### src/rtl/ps_alu_stat_pkg.sv
// ps_alu_stat_pkg: shared constants and types for the program-sequencer ALU
// status block. This package holds the condition codes, the ASTAT bit
// positions, the opcode field positions, the COMP opcode and the flag struct.
package ps_alu_stat_pkg;

    // Condition codes evaluated against the effective flags
    localparam logic [3:0] CC_EQ    = 4'd0;
    localparam logic [3:0] CC_NE    = 4'd1;
    localparam logic [3:0] CC_LT    = 4'd2;
    localparam logic [3:0] CC_GE    = 4'd3;
    localparam logic [3:0] CC_LE    = 4'd4;
    localparam logic [3:0] CC_GT    = 4'd5;
    localparam logic [3:0] CC_AC    = 4'd6;
    localparam logic [3:0] CC_NAC   = 4'd7;
    localparam logic [3:0] CC_AV    = 4'd8;
    localparam logic [3:0] CC_NAV   = 4'd9;
    localparam logic [3:0] CC_TRUE  = 4'd10;
    localparam logic [3:0] CC_FALSE = 4'd11;

    // ASTAT bit indices, register layout is {av, ac, an, az}
    localparam int ASTAT_AZ = 0;
    localparam int ASTAT_AN = 1;
    localparam int ASTAT_AC = 2;
    localparam int ASTAT_AV = 3;

    // Opcode field positions, opcode layout is {log, hc[1:0], sc[2:0]}
    localparam int OP_LOG    = 5;
    localparam int OP_HC_LSB = 3;
    localparam int OP_SC_LSB = 0;

    localparam logic [5:0] OP_COMP = 6'b000101;

    // Bit order matches the ASTAT layout, so a flags_t casts directly to/from ps_astat
    typedef struct packed {
        logic av;
        logic ac;
        logic an;
        logic az;
    } flags_t;

endpackage

### src/rtl/ps_alu_stat_if.sv
// ps_alu_stat_if: ALU control/flag bus between the program sequencer and the ALU.
//   master (sequencer): drives ps_alu_* controls and receives alu_ps_* flags
//   slave  (ALU)      : receives the controls and drives back the flags
//   The flags are valid in the cycle after an instruction issues.
interface ps_alu_stat_if;
    logic       ps_alu_en;
    logic       ps_alu_log;
    logic [1:0] ps_alu_hc;
    logic [2:0] ps_alu_sc;
    logic       ps_alu_sat;
    logic       ps_alu_ci;
    logic       alu_ps_az;
    logic       alu_ps_an;
    logic       alu_ps_ac;
    logic       alu_ps_av;
    logic       alu_ps_compd;

    modport master (
        output ps_alu_en, ps_alu_log, ps_alu_hc, ps_alu_sc, ps_alu_sat, ps_alu_ci,
        input  alu_ps_az, alu_ps_an, alu_ps_ac, alu_ps_av, alu_ps_compd
    );

    modport slave (
        input  ps_alu_en, ps_alu_log, ps_alu_hc, ps_alu_sc, ps_alu_sat, ps_alu_ci,
        output alu_ps_az, alu_ps_an, alu_ps_ac, alu_ps_av, alu_ps_compd
    );
endinterface

### src/rtl/ps_alu_stat_cond_eval.sv
// ps_cond_eval: combinational branch condition evaluation.
//   flags     in  effective {av, ac, an, az}
//   code      in  4-bit condition code, where 12-15 are reserved and evaluate false
//   cond_true out condition result
module ps_cond_eval
    import ps_alu_stat_pkg::*;
(
    input  flags_t     flags,
    input  logic [3:0] code,
    output logic       cond_true
);

    always_comb begin
        cond_true = 1'b0;
        case (code)
            CC_EQ:    cond_true = flags.az;
            CC_NE:    cond_true = ~flags.az;
            CC_LT:    cond_true = flags.an;
            CC_GE:    cond_true = ~flags.an;
            CC_LE:    cond_true = flags.an | flags.az;
            CC_GT:    cond_true = ~(flags.an | flags.az);
            CC_AC:    cond_true = flags.ac;
            CC_NAC:   cond_true = ~flags.ac;
            CC_AV:    cond_true = flags.av;
            CC_NAV:   cond_true = ~flags.av;
            CC_TRUE:  cond_true = 1'b1;
            CC_FALSE: cond_true = 1'b0;
            default:  cond_true = 1'b0;
        endcase
    end

endmodule

### src/rtl/ps_alu_stat.sv
// ps_alu_stat: program-sequencer side of the ALU control/flag interface.
// The block drives the ALU controls for each decoded instruction and captures
// the returned flags into ASTAT one cycle later. It also keeps the sticky
// overflow flag, the COMP history and the MODE1 saturation bit, and it
// evaluates branch conditions with in-flight flags forwarded.
//   clk, reset     clock, synchronous active-high reset
//   id_alu_vld/op  decoded ALU instruction and its {log, hc, sc} opcode
//   alu            ALU control/flag bus (master side)
//   ps_stat_wr/din explicit ASTAT write {av, ac, an, az}
//   ps_mode_wr/din MODE1 saturation-bit write
//   ps_stky_clr    clear the sticky AV flag
//   ps_cond_code   condition to evaluate, ps_cond_true is its result
//   ps_astat, ps_stky_av, ps_cmp_hist  status outputs (history newest in [1:0])
module ps_alu_stat
    import ps_alu_stat_pkg::*;
#(
    parameter int HIST_DEPTH = 4
) (
    input  logic                    clk,
    input  logic                    reset,
    input  logic                    id_alu_vld,
    input  logic [5:0]              id_alu_op,
    ps_alu_stat_if.master           alu,
    input  logic                    ps_stat_wr,
    input  logic [3:0]              ps_stat_din,
    input  logic                    ps_mode_wr,
    input  logic                    ps_mode_din,
    input  logic                    ps_stky_clr,
    input  logic [3:0]              ps_cond_code,
    output logic                    ps_cond_true,
    output logic [3:0]              ps_astat,
    output logic                    ps_stky_av,
    output logic [2*HIST_DEPTH-1:0] ps_cmp_hist
);

    logic   flag_pend;  // an instruction issued last cycle, so its flags are on alu_ps_* now
    logic   sat_q;
    flags_t live_flags;
    flags_t eff_flags;
    logic   stky_set;

    // Controls are a straight decode of the instruction being issued this cycle
    assign alu.ps_alu_en  = id_alu_vld;
    assign alu.ps_alu_log = id_alu_op[OP_LOG];
    assign alu.ps_alu_hc  = id_alu_op[OP_HC_LSB +: 2];
    assign alu.ps_alu_sc  = id_alu_op[OP_SC_LSB +: 3];
    assign alu.ps_alu_sat = sat_q;

    assign live_flags = '{av: alu.alu_ps_av, ac: alu.alu_ps_ac,
                          an: alu.alu_ps_an, az: alu.alu_ps_az};

    // While flags are in flight, ASTAT is stale, so consumers see the ALU outputs instead
    assign eff_flags     = flag_pend ? live_flags : flags_t'(ps_astat);
    assign alu.ps_alu_ci = eff_flags.ac;

    ps_cond_eval u_cond_eval (
        .flags     (eff_flags),
        .code      (ps_cond_code),
        .cond_true (ps_cond_true)
    );

    assign stky_set = (flag_pend & alu.alu_ps_av) | (ps_stat_wr & ps_stat_din[ASTAT_AV]);

    always_ff @(posedge clk) begin
        if (reset) begin
            flag_pend   <= 1'b0;
            ps_astat    <= '0;
            ps_stky_av  <= 1'b0;
            ps_cmp_hist <= '0;
            sat_q       <= 1'b0;
        end else begin
            flag_pend <= id_alu_vld;

            // An explicit write belongs to the younger instruction, so it overrides a capture
            if (ps_stat_wr)
                ps_astat <= ps_stat_din;
            else if (flag_pend)
                ps_astat <= live_flags;

            if (stky_set)
                ps_stky_av <= 1'b1;
            else if (ps_stky_clr)
                ps_stky_av <= 1'b0;

            if (flag_pend & alu.alu_ps_compd)
                ps_cmp_hist <= {ps_cmp_hist[2*HIST_DEPTH-3:0], alu.alu_ps_an, alu.alu_ps_az};

            if (ps_mode_wr)
                sat_q <= ps_mode_din;
        end
    end

endmodule

### src/flat_wrapper.sv
// flat-port wrapper written by rule: the top's interface ports become plain ports
module ps_alu_stat_flat import ps_alu_stat_pkg::*;
#(
    parameter int HIST_DEPTH = 4
)
  (clk, reset, id_alu_vld, id_alu_op, ps_stat_wr, ps_stat_din, ps_mode_wr, ps_mode_din, ps_stky_clr, ps_cond_code, ps_cond_true, ps_astat, ps_stky_av, ps_cmp_hist, alu_ps_alu_en, alu_ps_alu_log, alu_ps_alu_hc, alu_ps_alu_sc, alu_ps_alu_sat, alu_ps_alu_ci, alu_alu_ps_az, alu_alu_ps_an, alu_alu_ps_ac, alu_alu_ps_av, alu_alu_ps_compd);
  ps_alu_stat_if alu_i ();
  input  logic clk;
  input  logic reset;
  input  logic id_alu_vld;
  input  logic [5:0] id_alu_op;
  input  logic ps_stat_wr;
  input  logic [3:0] ps_stat_din;
  input  logic ps_mode_wr;
  input  logic ps_mode_din;
  input  logic ps_stky_clr;
  input  logic [3:0] ps_cond_code;
  output logic ps_cond_true;
  output logic [3:0] ps_astat;
  output logic ps_stky_av;
  output logic [2*HIST_DEPTH-1:0] ps_cmp_hist;
  output wire logic [$bits(alu_i.ps_alu_en)-1:0] alu_ps_alu_en;
  output wire logic [$bits(alu_i.ps_alu_log)-1:0] alu_ps_alu_log;
  output wire logic [$bits(alu_i.ps_alu_hc)-1:0] alu_ps_alu_hc;
  output wire logic [$bits(alu_i.ps_alu_sc)-1:0] alu_ps_alu_sc;
  output wire logic [$bits(alu_i.ps_alu_sat)-1:0] alu_ps_alu_sat;
  output wire logic [$bits(alu_i.ps_alu_ci)-1:0] alu_ps_alu_ci;
  input wire logic [$bits(alu_i.alu_ps_az)-1:0] alu_alu_ps_az;
  input wire logic [$bits(alu_i.alu_ps_an)-1:0] alu_alu_ps_an;
  input wire logic [$bits(alu_i.alu_ps_ac)-1:0] alu_alu_ps_ac;
  input wire logic [$bits(alu_i.alu_ps_av)-1:0] alu_alu_ps_av;
  input wire logic [$bits(alu_i.alu_ps_compd)-1:0] alu_alu_ps_compd;
  assign alu_ps_alu_en = alu_i.ps_alu_en;
  assign alu_ps_alu_log = alu_i.ps_alu_log;
  assign alu_ps_alu_hc = alu_i.ps_alu_hc;
  assign alu_ps_alu_sc = alu_i.ps_alu_sc;
  assign alu_ps_alu_sat = alu_i.ps_alu_sat;
  assign alu_ps_alu_ci = alu_i.ps_alu_ci;
  assign alu_i.alu_ps_az = alu_alu_ps_az;
  assign alu_i.alu_ps_an = alu_alu_ps_an;
  assign alu_i.alu_ps_ac = alu_alu_ps_ac;
  assign alu_i.alu_ps_av = alu_alu_ps_av;
  assign alu_i.alu_ps_compd = alu_alu_ps_compd;
  ps_alu_stat #(.HIST_DEPTH(HIST_DEPTH)) u_core (.clk(clk), .reset(reset), .id_alu_vld(id_alu_vld), .id_alu_op(id_alu_op), .alu(alu_i), .ps_stat_wr(ps_stat_wr), .ps_stat_din(ps_stat_din), .ps_mode_wr(ps_mode_wr), .ps_mode_din(ps_mode_din), .ps_stky_clr(ps_stky_clr), .ps_cond_code(ps_cond_code), .ps_cond_true(ps_cond_true), .ps_astat(ps_astat), .ps_stky_av(ps_stky_av), .ps_cmp_hist(ps_cmp_hist));
endmodule
### config.mk
export PLATFORM = ihp-sg13g2
export DESIGN_NAME = ps_alu_stat_flat
export DESIGN_NICKNAME = d
export VERILOG_FILES = /design/src/rtl/ps_alu_stat_pkg.sv /design/src/rtl/ps_alu_stat_if.sv /design/src/rtl/ps_alu_stat_cond_eval.sv /design/src/rtl/ps_alu_stat.sv /design/src/flat_wrapper.sv
export SDC_FILE = /design/constraint.sdc
export NUM_CORES = 1
export LEC_CHECK = 0
export CELL_PAD_IN_SITES_DETAIL_PLACEMENT = 0
export CELL_PAD_IN_SITES_GLOBAL_PLACEMENT = 1
export CORE_AREA = 18 18 81 84
export CTS_CLUSTER_DIAMETER = 30
export CTS_CLUSTER_SIZE = 5
export DETAILED_ROUTE_END_ITERATION = 10
export DIE_AREA = 0 0 99 102
export DONT_BUFFER_PORTS = 1
export GPL_TIMING_DRIVEN = 0
export HOLD_SLACK_MARGIN = 0.06
export PLACE_DENSITY = 0.77
export SLEW_MARGIN = 20
export SYNTH_ARGS = -nofsm -noshare
export SYNTH_HDL_FRONTEND = slang
export SYNTH_SLANG_ARGS = --single-unit
### constraint.sdc
create_clock -name clk -period 2.06 [get_ports clk]
set_input_delay 0.412 -clock clk [delete_from_list [all_inputs] [get_ports clk]]
set_output_delay 0.412 -clock clk [all_outputs]
set_load 0.03 [all_outputs]
### ihp-sg13g2_excerpts/config.mk
# From ihp-sg13g2/config.mk (excerpt)
# The design's config.mk overrides what is set with ?=.
export DONT_USE_CELLS += \
sg13g2_lgcp_1 \
sg13g2_sighold \
sg13g2_slgcp_1 \
sg13g2_dfrbp_2
export IO_PLACER_V ?= Metal2
export IO_PLACER_H ?= Metal3
export CORE_MARGIN ?= 17.5
export PLACE_DENSITY ?= 0.65
export MIN_ROUTING_LAYER    ?= Metal2
export MAX_ROUTING_LAYER    ?= Metal5
### ihp-sg13g2_excerpts/tech.lef
# From ihp-sg13g2/lef/sg13g2_tech.lef (excerpt)
LAYER Metal1
  TYPE ROUTING ;
  DIRECTION HORIZONTAL ;
  PITCH 0.42 ;
  WIDTH 0.16 ;
END Metal1
LAYER Metal2
  TYPE ROUTING ;
  DIRECTION VERTICAL ;
  PITCH 0.48 ;
  WIDTH 0.20 ;
END Metal2
LAYER Metal3
  TYPE ROUTING ;
  DIRECTION HORIZONTAL ;
  PITCH 0.42 ;
  WIDTH 0.20 ;
END Metal3
LAYER Metal4
  TYPE ROUTING ;
  DIRECTION VERTICAL ;
  PITCH 0.48 ;
  WIDTH 0.20 ;
END Metal4
LAYER Metal5
  TYPE ROUTING ;
  DIRECTION HORIZONTAL ;
  PITCH 0.42 ;
  WIDTH 0.20 ;
END Metal5
# From ihp-sg13g2/lef/sg13g2_stdcell.lef (excerpt)
SITE CoreSite
  CLASS CORE ;
  SIZE 0.48 BY 3.78 ;
END CoreSite
### ihp-sg13g2_excerpts/setRC.tcl
# From ihp-sg13g2/setRC.tcl (excerpt)
# Resistance in kohm and capacitance in pF, per um of wire. Final timing uses extracted values instead.
set_layer_rc -layer Metal2 -resistance 2.53519E-03 -capacitance 1.69121E-04
set_layer_rc -layer Metal3 -resistance 1.54329E-03 -capacitance 1.82832E-04
set_layer_rc -layer Metal4 -resistance 6.31424E-04 -capacitance 1.66454E-04
set_layer_rc -layer Metal5 -resistance 6.84051E-04 -capacitance 8.57431E-05
set_wire_rc -signal -resistance 2.07259E-03 -capacitance 1.73072E-04
set_wire_rc -clock -resistance 2.48603E-03 -capacitance 1.44812E-04
### ihp-sg13g2_excerpts/cells.lib
/* Parts of the Liberty data used for synthesis and timing (excerpt, values as in the source). It
   holds, for a selection of cell families, the type with the most total area after synthesis (run
   1). It also covers part of the worst setup path after synthesis (run 1). Delay tables are given
   for some arcs of that path, cut to the rows and columns near its slews and loads. Where several
   tables fit an arc's edges, the slowest sets its delay; tables that set no delay on this path are
   left out. Everything else is left out. */
/* ihp-sg13g2/lib/sg13g2_stdcell_typ_1p20V_25C.lib */
library (sg13g2_stdcell_typ_1p20V_25C) {
  delay_model : table_lookup;
  capacitive_load_unit (1,pf);
  leakage_power_unit : "1pW";
  time_unit : "1ns";
  voltage_unit : "1V";
  input_threshold_pct_fall : 50;
  input_threshold_pct_rise : 50;
  nom_temperature : 25;
  nom_voltage : 1.2;
  output_threshold_pct_fall : 50;
  output_threshold_pct_rise : 50;
  slew_lower_threshold_pct_fall : 20;
  slew_lower_threshold_pct_rise : 20;
  slew_upper_threshold_pct_fall : 80;
  slew_upper_threshold_pct_rise : 80;
  operating_conditions (sg13g2_stdcell_typ_1p20V_25C) {
    process : 1;
    temperature : 25;
    voltage : 1.2;
  }
  lu_table_template (TIMING_DELAY_7x7ds1) {
    variable_1 : input_net_transition;
    variable_2 : total_output_net_capacitance;
  }
  cell (sg13g2_a21oi_1) {
    area : 9.072;
    cell_leakage_power : 114.477;
    pin (Y) {
      direction : "output";
      function : "!((A1*A2)+B1)";
      max_capacitance : 0.3;
    }
    pin (A1) {
      direction : "input";
      capacitance : 0.00301392;
    }
    pin (A2) {
      direction : "input";
      capacitance : 0.00304949;
    }
    pin (B1) {
      direction : "input";
      capacitance : 0.00287829;
    }
  }
  cell (sg13g2_a21oi_2) {
    area : 14.5152;
    pin (Y) {
      direction : "output";
      function : "!((A1*A2)+B1)";
      max_capacitance : 0.6;
      timing () {
        related_pin : "A2";
        timing_sense : negative_unate;
        timing_type : combinational;
        cell_rise (TIMING_DELAY_7x7ds1) {
          index_1 ("0.0186, 0.0966, 0.174");
          index_2 ("0.001, 0.0468");
          values ( \
            "0.0509954, 0.185723", \
            "0.0785486, 0.218856", \
            "0.0945351, 0.246691" \
          );
        }
      }
    }
    pin (A1) {
      direction : "input";
      capacitance : 0.00581304;
    }
    pin (A2) {
      direction : "input";
      capacitance : 0.00608028;
    }
    pin (B1) {
      direction : "input";
      capacitance : 0.00564011;
    }
  }
  cell (sg13g2_buf_1) {
    area : 7.2576;
    cell_leakage_power : 110.317;
    pin (X) {
      direction : "output";
      function : "A";
      max_capacitance : 0.3;
    }
    pin (A) {
      direction : "input";
      capacitance : 0.00226339;
    }
  }
  cell (sg13g2_dfrbpq_1) {
    area : 48.9888;
    cell_leakage_power : 510.516;
    pin (Q) {
      direction : "output";
      function : "IQ";
      max_capacitance : 0.3;
    }
    pin (CLK) {
      direction : "input";
      capacitance : 0.00276968;
    }
    pin (D) {
      direction : "input";
      capacitance : 0.00141962;
    }
    pin (RESET_B) {
      direction : "input";
      capacitance : 0.00508666;
    }
    ff (IQ,IQN) {
      clear : "RESET_B'";
      clocked_on : "CLK";
      next_state : "D";
    }
  }
  cell (sg13g2_mux2_1) {
    area : 18.144;
    cell_leakage_power : 246.339;
    pin (X) {
      direction : "output";
      function : "(!S*A0)+(S*A1)";
      max_capacitance : 0.3;
      timing () {
        related_pin : "S";
        timing_sense : negative_unate;
        timing_type : combinational;
        when : "(A0 * !A1)";
        cell_fall (TIMING_DELAY_7x7ds1) {
          index_1 ("0.0186, 0.0966");
          index_2 ("0.001, 0.0234");
          values ( \
            "0.138607, 0.204684", \
            "0.171992, 0.237997" \
          );
        }
      }
    }
    pin (A0) {
      direction : "input";
      capacitance : 0.00278055;
    }
    pin (A1) {
      direction : "input";
      capacitance : 0.00288461;
    }
    pin (S) {
      direction : "input";
      capacitance : 0.00505031;
    }
  }
  cell (sg13g2_mux2_2) {
    area : 19.9584;
    pin (X) {
      direction : "output";
      function : "(!S*A0)+(S*A1)";
      max_capacitance : 0.6;
      timing () {
        related_pin : "A1";
        timing_sense : positive_unate;
        timing_type : combinational;
        cell_fall (TIMING_DELAY_7x7ds1) {
          index_1 ("0.0186, 0.0966");
          index_2 ("0.001, 0.0468");
          values ( \
            "0.117097, 0.20561", \
            "0.1503, 0.239162" \
          );
        }
      }
    }
    pin (A0) {
      direction : "input";
      capacitance : 0.00277208;
    }
    pin (A1) {
      direction : "input";
      capacitance : 0.00287527;
    }
    pin (S) {
      direction : "input";
      capacitance : 0.00504218;
    }
  }
  cell (sg13g2_nand2_1) {
    area : 7.2576;
    cell_leakage_power : 81.2456;
    pin (Y) {
      direction : "output";
      function : "!(A*B)";
      max_capacitance : 0.3;
    }
    pin (A) {
      direction : "input";
      capacitance : 0.00288593;
    }
    pin (B) {
      direction : "input";
      capacitance : 0.00297812;
    }
  }
  cell (sg13g2_o21ai_1) {
    area : 9.072;
    pin (Y) {
      direction : "output";
      function : "!((A1+A2)*B1)";
      max_capacitance : 0.3;
      timing () {
        related_pin : "A2";
        timing_sense : negative_unate;
        timing_type : combinational;
        cell_rise (TIMING_DELAY_7x7ds1) {
          index_1 ("0.0186, 0.0966");
          index_2 ("0.001, 0.0234");
          values ( \
            "0.0584838, 0.216364", \
            "0.0878974, 0.251992" \
          );
        }
      }
    }
    pin (A1) {
      direction : "input";
      capacitance : 0.00337155;
    }
    pin (A2) {
      direction : "input";
      capacitance : 0.0033406;
    }
    pin (B1) {
      direction : "input";
      capacitance : 0.00320963;
    }
  }
}
* After elaboration in Yosys (flattened, before gate mapping)
Cells that the tools add are included.
** Word-level totals
- Flip-flop bits (word level) :: 15
- Input bits :: 26
- Output and inout bits :: 23
- Logic and storage cells :: 32
** Operators by class
- Equality and inequality tests :: 10
- Muxes and demuxes :: 5
- Bitwise operators :: 10
- Reduce and logical (&&, ||, !) cells :: 2
** Operator list (count)
- $eq A4 B3 Y1 const B :: 4
- $eq A4 B4 Y1 const B :: 3
- $pmux W1 S11 :: 1
- $eq A4 B2 Y1 const B :: 2
- $mux W4 :: 2
- $not A1 Y1 :: 5
- $eq A4 B1 Y1 const B :: 1
- $logic_not A4 Y1 :: 1
- $and A1 B1 Y1 :: 3
- $mux W1 :: 2
- $or A1 B1 Y1 :: 2
- $reduce_bool A2 Y1 :: 1

* Logic depth before layout (Yosys ltp)
Gate-level depths: netlist (run 1).
- Word-level depth :: 4
- Mapped depth :: 6
- Depth with buffers taken out :: 5

* Cells and area by module
Synthesis (run 1) repeated with hierarchy kept, for this count alone.
** Unflattened totals
- Cells, all modules :: 92
- Area, all modules :: 1529.5 um2
** By module, submodules not included
- ps_alu_stat :: instances 1, cells an instance 76, area an instance 1378.9 um2, seq. area each 734.8 um2
- ps_cond_eval :: instances 1, cells an instance 16, area an instance 150.6 um2, seq. area each 0.0 um2

* Worst setup path before layout (run 1)
No wires, ideal clock.
- Kind :: input to output
- From :: input alu_alu_ps_an
- To :: output ps_cond_true
- Arrival :: 1.044 ns
- Data required time :: 1.648 ns
- Setup slack :: 0.604 ns
- Stages on the path :: 5
- Buffers on the path :: 0
- Path through :: mux2_2 > a21oi_2 > mux2_1 > o21ai_1 > o21ai_1
** On the way
- Longest elaborated chain between the ends :: 4
- Elaborated cells on any way between the ends :: 5
- Those cells by class :: 2 x mux; 3 x bitwise
** RTL lines
- from (decl) :: line flat_wrapper.sv:29 : input wire logic [$bits(alu_i.alu_ps_an)-1:0] alu_alu_ps_an;
- $mux W4 (*)
- $or A1 B1 Y1 :: line ps_alu_stat_cond_eval.sv:20, ps_alu_stat_cond_eval.sv:21
- $not A1 Y1 :: line ps_alu_stat_cond_eval.sv:21 : CC_GT: cond_true = ~(flags.an | flags.az);
- $pmux W1 S11 (*) :: line ps_alu_stat_cond_eval.sv:15 : case (code)
- to (decl) :: line flat_wrapper.sv:18 : output logic ps_cond_true;
Mark *: on every way between the ends. The rest lies on a longest branch, timed or not.

* Worst setup path in the final report (run 1)
- From :: register u_core.flag_pend
- To :: output ps_cond_true
** On the way
- Longest elaborated chain between the ends :: 4
- Elaborated cells on any way between the ends :: 8
- Those cells by class :: 2 x mux; 6 x bitwise
** RTL lines
- from (decl) :: line ps_alu_stat.sv:36 : logic flag_pend;
- from (signal assigned) :: line ps_alu_stat.sv:72 : flag_pend <= id_alu_vld;
- $mux W4 (*)
- $or A1 B1 Y1 :: line ps_alu_stat_cond_eval.sv:20, ps_alu_stat_cond_eval.sv:21
- $not A1 Y1 :: line ps_alu_stat_cond_eval.sv:21
- $pmux W1 S11 (*) :: line ps_alu_stat_cond_eval.sv:15
Marks and branches as above.

* Use of the excerpt's cells after synthesis (run 1)
** Cells by type
- dfrbpq_1 :: count 15, total area 734.8 um2
- nand2_1 :: count 20, total area 145.2 um2
- a21oi_1 :: count 14, total area 127.0 um2
- mux2_1 :: count 5, total area 90.7 um2
- buf_1 :: count 9, total area 65.3 um2
- o21ai_1 :: count 3, total area 27.2 um2
- mux2_2 :: count 1, total area 20.0 um2
- a21oi_2 :: count 1, total area 14.5 um2
- types not in the excerpt (10) :: count 23, total area 212.2 um2
- all cells :: count 91, total area 1437.0 um2

* Cell delays on the worst setup path before layout (run 1)
No wires, ideal clock.
** Launch
- Kind :: input to output
- Input arrival :: 0.4120 ns
** Arcs
- mux2_2 :: timing arc A1 -> X, transitions fall -> fall, slew at the input 0.0000 ns, fanout 4, load 0.0147 pF, cell delay 0.1357 ns, arrival at the output 0.5477 ns
- a21oi_2 :: timing arc A2 -> Y, transitions fall -> rise, slew at the input 0.0552 ns, fanout 1, load 0.0051 pF, cell delay 0.0762 ns, arrival at the output 0.6239 ns
- mux2_1 :: timing arc S -> X, transitions rise -> fall, slew at the input 0.0525 ns, fanout 1, load 0.0032 pF, cell delay 0.1595 ns, arrival at the output 0.7833 ns
- o21ai_1 :: timing arc A2 -> Y, transitions fall -> rise, slew at the input 0.0354 ns, fanout 1, load 0.0033 pF, cell delay 0.0812 ns, arrival at the output 0.8645 ns
- o21ai_1 :: timing arc B1 -> Y, transitions rise -> fall, slew at the input 0.0717 ns, fanout 1, load 0.0300 pF, cell delay 0.1798 ns, arrival at the output 1.0443 ns
** At the end point
- Arrival :: 1.0443 ns
- Data required time :: 1.6480 ns
- Setup slack :: 0.6037 ns

==> impl_metrics.toml, run 1 <==
[pwr]
p_per_area_nw_per_um2 = 365
pwr-share-comb_pct = 9.2
pwr-share-seq_pct = 71.4
p_clk_share_pct = 19.4
peakVddDrop_v = 0.00281
leakage_uw = 0.155
switchingPower_uw = 108
p_int_uw = 475
p_sw_share_pct = 18.6

[layout]
layout_commonest_cell = "nand2_1"
diodes = 0
multi_input_area_sq_um = 601
seqCellArea_sq_um = 735
fillers = 257
nNetsFinal = 139
drive_gt1_share_pct = 7.14
finalInstanceArea_sq_um = 1600
final_cell_mix = "nand2_1 (20), dfrbpq_1 (15), tiehi (15)"
utilization_pct = 39.8
syn_to_final_growth_pct = 11.1

[worst_setup_path]
worstPathArrival_ns = 1.19
worstPathRequired_ns = 1.65
end_kind = "output port"
path_max_fanout = 7
startpoint_type = "register"
criticalPathCategory = "register to output port"

[route]
drc_errors = 0
wl_metal2_mm = 1.58
top_layer_used = "Metal4"
antenna_left = 0
drt-total-wl_mm = 2.97
metal4_length_microns = 18
via_count = 595
viasPerCell = 5.31
first_pass_iters = 4
dr.first_iter.drc_count = 55
wire_per_inst_microns = 26.5
wl_metal3_mm = 1.37

[synthesis]
synth_xor_area_share_pct = 0
synth_mux_area_share_pct = 7.70
yosysSeqAreaShare_pct = 51.1
ys_warn_count = 1
synth-simple-area-share_pct = 21.6
synth_seq_cells = 15
synth_compound_area_share_pct = 12.5
syn_inst = 91
synth_comb_area_leader = "simple AND/OR/NAND/NOR gates"
ys_types = 18
synth.cell_area_sq_um = 1440
avgSynthCellArea_sq_um = 15.8

[clocking]
cts_max_level = 2
numCtsBuffers = 5
cts-root-buf = "buf_2"
post_cts_resized = 0
cts_sinks = 15
cts_hold_buffers = 0
cts_buffer_depth = 2
clock_latency_ns = 0.18
clkTransAtPathRegs_ns = 0.05
cts_tree = "built"
cts_setup_buffers = 0

[placement]
pre_cts_slack_ns = 0.539
port_buffers = 0
hpwl_mm = 2.48
dpl-instance-area_sq_um = 1550
place.gp.congestion = 0.554

[floorplan]
taps = 0
start_util_pct = 35.8
die_x_microns = 99
core_area_sq_um = 4010
rows = 17
die_height_microns = 102
pin_count = 49
dieArea_sq_um = 10100

[timing]
worst_clock_skew_ns = 0.00494
drv_fanout = 0
rsz0062_at_grt = "false"
maxSlewHeadroom_pct = 86.4
finalCriticalPeriod_ns = 1.60
final.setup.worst_slack_ns = 0.456
fmax_mhz = 623
setup_violations = 0
drv_slew = 0
hold_viol_final = 0
worstMarginPinSlew_ns = 0.342
timing.final.crit_share_pct = 77.9
tns_ns = 0

[job]
drv_cap = 0

[min_path]
holdCritPathClass = "primary input to register"

[grt]
grt_max_degree = 9
grt_pass1_vias = 609
grt_pass1_wl_mm = 4.38
grt-ovfl-total = 0
grt_util_all_layers_pct = 4.24
antenna_found_initial = 0

[status]
status = "complete, no violations"
## through the flow
| step | cells | power (uW) | hold slack, ns |
|---|---|---|---|
| global route | 112 | 605 | 0.258 |
| global placement | 105 | 475 | 0.385 |
| floorplan | 105 | 467 | 0.366 |
| finish | 112 | 583 | 0.280 |
| CTS | 112 | 589 | 0.276 |
| detailed placement | 106 | 477 | 0.396 |
## sequential cells by signal (all words and copies together) (netlist names)
name	cells
u_core.flag_pend	1
u_core.alu.ps_alu_sat	1
u_core.ps_astat	4
u_core.ps_cmp_hist	8
u_core.ps_stky_av	1
## critical path, stage by stage, from the launching register on
cell and delay [ns]:
dfrbpq_1 0.19, buf_8 0.09, mux2_2 0.20, a21oi_2 0.08
mux2_1 0.17, o21ai_1 0.09, o21ai_1 0.19
## final cells by class
| type | count | share of cell area [%] |
|---|---|---|
| flip-flops and latches | 15 | 46.0 |
| multi-input cells | 64 | 37.6 |
| tie cells | 15 | 6.82 |
| plain buffers | 10 | 5.57 |
| clock buffers | 5 | 2.84 |
| repair buffers | 1 | 0.455 |
| clock inverters | 1 | 0.341 |
| inverters | 1 | 0.341 |
## metal layers
layer	up-vias	track usage, %
Metal1	333	-
Metal3	6	6.87
Metal4	0	0
Metal5	-	0
Metal2	256	10.4
## worst paths after layout
check,start,endpoint,slack [ns],cells after the start
hold reg to reg,u_core.ps_cmp_hist[2],u_core.ps_cmp_hist[4],0.40,2
setup reg to reg,u_core.ps_astat[2],u_core.ps_astat[2],1.24,3
hold / removal,reset,u_core.alu.ps_alu_sat,0.28,1
setup / recovery,u_core.flag_pend,ps_cond_true,0.46,6
## cell families (layout without fill, tap and decap cells)
kind of cell	Yosys count	in the layout
multiplexers	6	6
AND/OR/NAND/NOR	39	39
other	1	15
buffers and inverters	11	18
AO/OA/AOI/OAI	19	19
flip-flops	15	15
## power groups by stage
stage / sequential, uW / combinational (uW) / clock (uW)
2_1_floorplan: 420 / 46.9 / 0
3_3_place_gp: 422 / 52.8 / 0
3_5_place_dp: 423 / 54.0 / 0
4_1_cts: 417 / 54.1 / 118
5_1_grt: 417 / 59.2 / 129
6_report: 417 / 53.6 / 113
## cell usage after synthesis
cell type / n / area (sq um)
a22oi_1: 1 / 10.8
and2_1: 2 / 18.1
nor2b_1: 5 / 45.4
nor3_1: 3 / 27.2
buf_1: 9 / 65.3
mux2_2: 1 / 20.0
nand3b_1: 1 / 12.7
inv_1: 1 / 5.44
o21ai_1: 3 / 27.2
a21oi_2: 1 / 14.5
buf_8: 1 / 23.6
dfrbpq_1: 15 / 735
mux2_1: 5 / 90.7
tiehi: 1 / 7.26
nor2_1: 6 / 43.5
nand2b_1: 2 / 18.1
a21oi_1: 14 / 127
nand2_1: 20 / 145
(Power assumes the default switching activity.)
==> run 2: changes to the inputs <==
Clock period 2.06 ns to 1.6 ns, I/O delays scaled along.
==> impl_metrics.toml, run 2 (synthesis results as in run 1) <==
[floorplan]
dieArea_sq_um = 10100
start_util_pct = 35.8
die_x_microns = 99
rows = 17
taps = 0
die_height_microns = 102
core_area_sq_um = 4010
pin_count = 49

[timing]
maxSlewHeadroom_pct = 86.4
worst_clock_skew_ns = 0.00483
drv_fanout = 0
tns_ns = 0
drv_slew = 0
final.setup.worst_slack_ns = 0.0935
hold_viol_final = 0
finalCriticalPeriod_ns = 1.51
timing.final.crit_share_pct = 94.2
rsz0062_at_grt = "false"
fmax_mhz = 664
setup_violations = 0
worstMarginPinSlew_ns = 0.342

[pwr]
p_clk_share_pct = 19.4
p_int_uw = 612
p_per_area_nw_per_um2 = 470
p_sw_share_pct = 18.6
switchingPower_uw = 140
peakVddDrop_v = 0.00362
pwr-share-seq_pct = 71.4
pwr-share-comb_pct = 9.2
leakage_uw = 0.155

[worst_setup_path]
end_kind = "output port"
path_max_fanout = 7
worstPathRequired_ns = 1.28
startpoint_type = "register"
worstPathArrival_ns = 1.19
criticalPathCategory = "register to output port"

[layout]
syn_to_final_growth_pct = 11.2
fillers = 258
drive_gt1_share_pct = 8.04
layout_commonest_cell = "nand2_1"
final_cell_mix = "nand2_1 (20), tiehi (15), a21oi_1 (14), dfrbpq_1 (14), buf_1 (10)"
largest_reg_flops = 8
nNetsFinal = 139
finalInstanceArea_sq_um = 1600
diodes = 0
stdcell_count = 112
largest-register = "u_core.ps_cmp_hist"
largest_registers = "u_core.ps_cmp_hist x8, u_core.ps_astat x4"

[clocking]
numCtsBuffers = 5
cts_sinks = 15
clkTransAtPathRegs_ns = 0.05
cts_setup_buffers = 0
cts_max_level = 2
clock_latency_ns = 0.18
cts_tree = "built"
cts-root-buf = "buf_2"
cts_buffer_depth = 2

[grt]
grt_max_degree = 9
grt_pass1_vias = 609
grt_pass1_wl_mm = 4.38
antenna_found_initial = 0
grt-ovfl-total = 0
grt_util_all_layers_pct = 4.24

[placement]
dp_cells = 106
port_buffers = 0
place.gp.congestion = 0.554
hpwl_mm = 2.48
dpl-instance-area_sq_um = 1550
pre_cts_slack_ns = 0.263

[status]
status = "complete, no violations"

[route]
drt-total-wl_mm = 2.97
first_pass_iters = 4
antenna_left = 0
wire_per_inst_microns = 26.5
dr.first_iter.drc_count = 41
drc_errors = 0
viasPerCell = 5.35
via_count = 599

[job]
drv_cap = 0

[min_path]
holdCritPathClass = "primary input to register"
run 2: path summary, 6_finish.rpt:
check | startpoint | end | slack, ns | cells past startpoint
worst min register to register | u_core.ps_cmp_hist[2] | u_core.ps_cmp_hist[4] | 0.40 | 2
worst min-delay path | reset | u_core.alu.ps_alu_sat | 0.19 | 1
worst max-delay path | u_core.flag_pend | ps_cond_true | 0.09 | 6
worst max register to register | u_core.ps_astat[2] | u_core.ps_astat[2] | 0.78 | 3
run 2: metal layers:
metal / routed length, microns / vias up / GRT usage, %
Metal1: - / 333 / -
Metal2: 1580 / 258 / 10.4
Metal3: 1370 / 8 / 6.87
Metal4: 18 / 0 / 0
Metal5: 0 / - / 0
run 2: per-stage QoR:
stage	power, uW	hold WS [ns]	utilization [%]
finish	752	0.187	39.9
global route	780	0.166	39.9
CTS	758	0.184	39.8
detailed placement	614	0.381	38.6
global placement	612	0.376	38.4
floorplan	602	0.366	-
run 2: what timing repair did:
action,4_1_cts,5_1_grt
endpoints found under the setup margin,0,1
resized for setup,0,1
hold buffers,0,0
run 2: power by group through the flow:
stage          Sequential (uW)  Clock [uW]  Combinational [uW]
2_1_floorplan              541           0                60.4
3_5_place_dp               544           0                69.5
5_1_grt                    537         166                76.2
4_1_cts                    537         152                69.6
3_3_place_gp               544           0                68.0
6_report                   537         146                69.1
run 2: area by class of cell:
class                   instances  area (sq um)  share of cell area (%)
plain buffers                  10          88.9                    5.56
inverters                       1          5.44                   0.341
flip-flops and latches         15           737                    46.1
clock buffers                   5          45.4                    2.84
repair buffers                  1          7.26                   0.454
tie cells                      15           109                    6.81
multi-input cells              64           601                    37.6
clock inverters                 1          5.44                   0.341
run 2: worst max-delay path, stage by stage, from the launching register on:
cell      delay (ns)
dfrbpq_2        0.19
buf_8           0.08
mux2_2          0.20
a21oi_2         0.08
mux2_1          0.17
o21ai_1         0.09
o21ai_1         0.19
==> run 3: changes to the inputs <==
--- a/config.mk
+++ b/config.mk
@@ -18,2 +18,3 @@
 export PLACE_DENSITY = 0.77
+export RECOVER_POWER = 50
 export SLEW_MARGIN = 20
==> constraint.sdc (replaced) <==
create_clock -name clk -period 1.6 [get_ports clk]
set_input_delay 0.08 -clock clk [delete_from_list [all_inputs] [get_ports clk]]
set_output_delay 0.08 -clock clk [all_outputs]
set_load 0.03 [all_outputs]
==> impl_metrics.toml, run 3 (synthesis results as in run 1) <==
[status]
status = "complete, no violations"

[worst_setup_path]
rr_worst_depth = 4
r2r_start = "u_core.ps_astat[1]"
startpoint_type = "register"
r2r_slack_ns = 0.48
criticalPathCategory = "register to output port"
worstPathArrival_ns = 1.19
r2r-end = "u_core.ps_astat[1]"
path_max_fanout = 7
end_kind = "output port"
worstPathRequired_ns = 1.52

[clocking]
clkTransAtPathRegs_ns = 0.05
cts_sinks = 15
cts_max_level = 2
cts_tree = "built"
numCtsBuffers = 5
cts-root-buf = "buf_2"
cts_buffer_depth = 2
clock_latency_ns = 0.18

[placement]
place.gp.congestion = 0.554
dpl-instance-area_sq_um = 1550
hpwl_mm = 2.48
dp_cells = 106
port_buffers = 0

[timing]
drv_slew = 0
rsz0062_at_grt = "false"
drv_fanout = 0
hold_viol_final = 0
setup_violations = 0
tns_ns = 0
worst_clock_skew_ns = 0.00555
fmax_mhz = 786
hold_ws_ns = 0.0829
finalCriticalPeriod_ns = 1.27
maxSlewHeadroom_pct = 86.4
timing.final.crit_share_pct = 79.5
worstMarginPinSlew_ns = 0.342

[layout]
stdcell_count = 124
syn_to_final_growth_pct = 24.7
diodes = 0
largest-register = "u_core.ps_cmp_hist"
largest_reg_flops = 8
drive_gt1_share_pct = 6.45
fillers = 243
utilization_pct = 44.7
finalInstanceArea_sq_um = 1790
nNetsFinal = 151
final_cell_mix = "nand2_1 (20), dfrbpq_1 (15), tiehi (15)"
largest_registers = "u_core.ps_cmp_hist x8, u_core.ps_astat x4"
layout_commonest_cell = "nand2_1"

[min_path]
hold_depth = 2
whs_endpoint = "u_core.ps_stky_av"
holdCritPathClass = "primary input to register"
min-delay-start = "alu_alu_ps_av"

[floorplan]
rows = 17
die_height_microns = 102
core_area_sq_um = 4010
dieArea_sq_um = 10100
start_util_pct = 35.8
taps = 0
die_x_microns = 99
pin_count = 49

[route]
viasPerCell = 5.30
via_count = 657
top_layer_used = "Metal4"
antenna_left = 0
drt-total-wl_mm = 3.20
dr.first_iter.drc_count = 28
drc_errors = 0
first_pass_iters = 6
metal4_length_microns = 23
wire_per_inst_microns = 25.8
wl_metal2_mm = 1.76
wl_metal3_mm = 1.42

[grt]
grt_pass1_vias = 671
grt-ovfl-total = 0
antenna_found_initial = 0
grt_util_all_layers_pct = 4.62
grt_max_degree = 9
grt_pass1_wl_mm = 4.81

[pwr]
p_per_area_nw_per_um2 = 432
leakage_uw = 0.148
peakVddDrop_v = 0.00327

[job]
drv_cap = 0
==> run 3: timing repair <==
| item | CTS | global route |
|---|---|---|
| setup buffers | 0 | 0 |
| setup endpoints to repair | 0 | 0 |
| endpoints found under the hold margin | 10 | 0 |
| hold buffers | 12 | 0 |
| resized for setup | 0 | 0 |
==> run 3: layout make-up <==
class | instances | area, sq um | area share, %
multi-input cells | 64 | 601 | 33.5
flip-flops and latches | 15 | 735 | 41.0
plain buffers | 10 | 88.9 | 4.96
tie cells | 15 | 109 | 6.07
inverters | 1 | 5.44 | 0.304
repair buffers | 13 | 203 | 11.3
clock buffers | 5 | 45.4 | 2.53
clock inverters | 1 | 5.44 | 0.304
==> run 3: metrics by stage <==
step	total power, uW	setup WS (ns)
6_report	774	0.328
5_1_grt	803	0.231
4_1_cts	779	0.307
3_5_place_dp	614	0.512
3_3_place_gp	612	0.528
2_1_floorplan	602	0.585
==> run 3: critical path: stages, from the launching register on <==
cell and delay [ns]:
dfrbpq_1 0.19, buf_8 0.08, mux2_2 0.20, a21oi_2 0.08
mux2_1 0.17, o21ai_1 0.09, o21ai_1 0.19
==> run 3: how the worst max path moves through the flow <==
stage,slack (ns),from,endpoint,cells after the start
finish,0.33,u_core.flag_pend,ps_cond_true,6
global route,0.23,u_core.flag_pend,ps_cond_true,6
CTS,0.31,u_core.flag_pend,ps_cond_true,6
detailed placement,0.51,u_core.flag_pend,ps_cond_true,6
global placement,0.53,u_core.flag_pend,ps_cond_true,6
floorplan,0.59,u_core.flag_pend,ps_cond_true,6
==> run 3: power breakdown <==
part | internal [uW] | switching [uW]
Sequential | 520 | 16.7
Combinational | 44.5 | 46.4
Clock | 63.6 | 82.3
==> run 3: layer usage <==
metal	up-vias	GRT usage (%)
Metal3	8	7.25
Metal5	-	0
Metal4	0	0
Metal2	291	11.7
Metal1	358	-
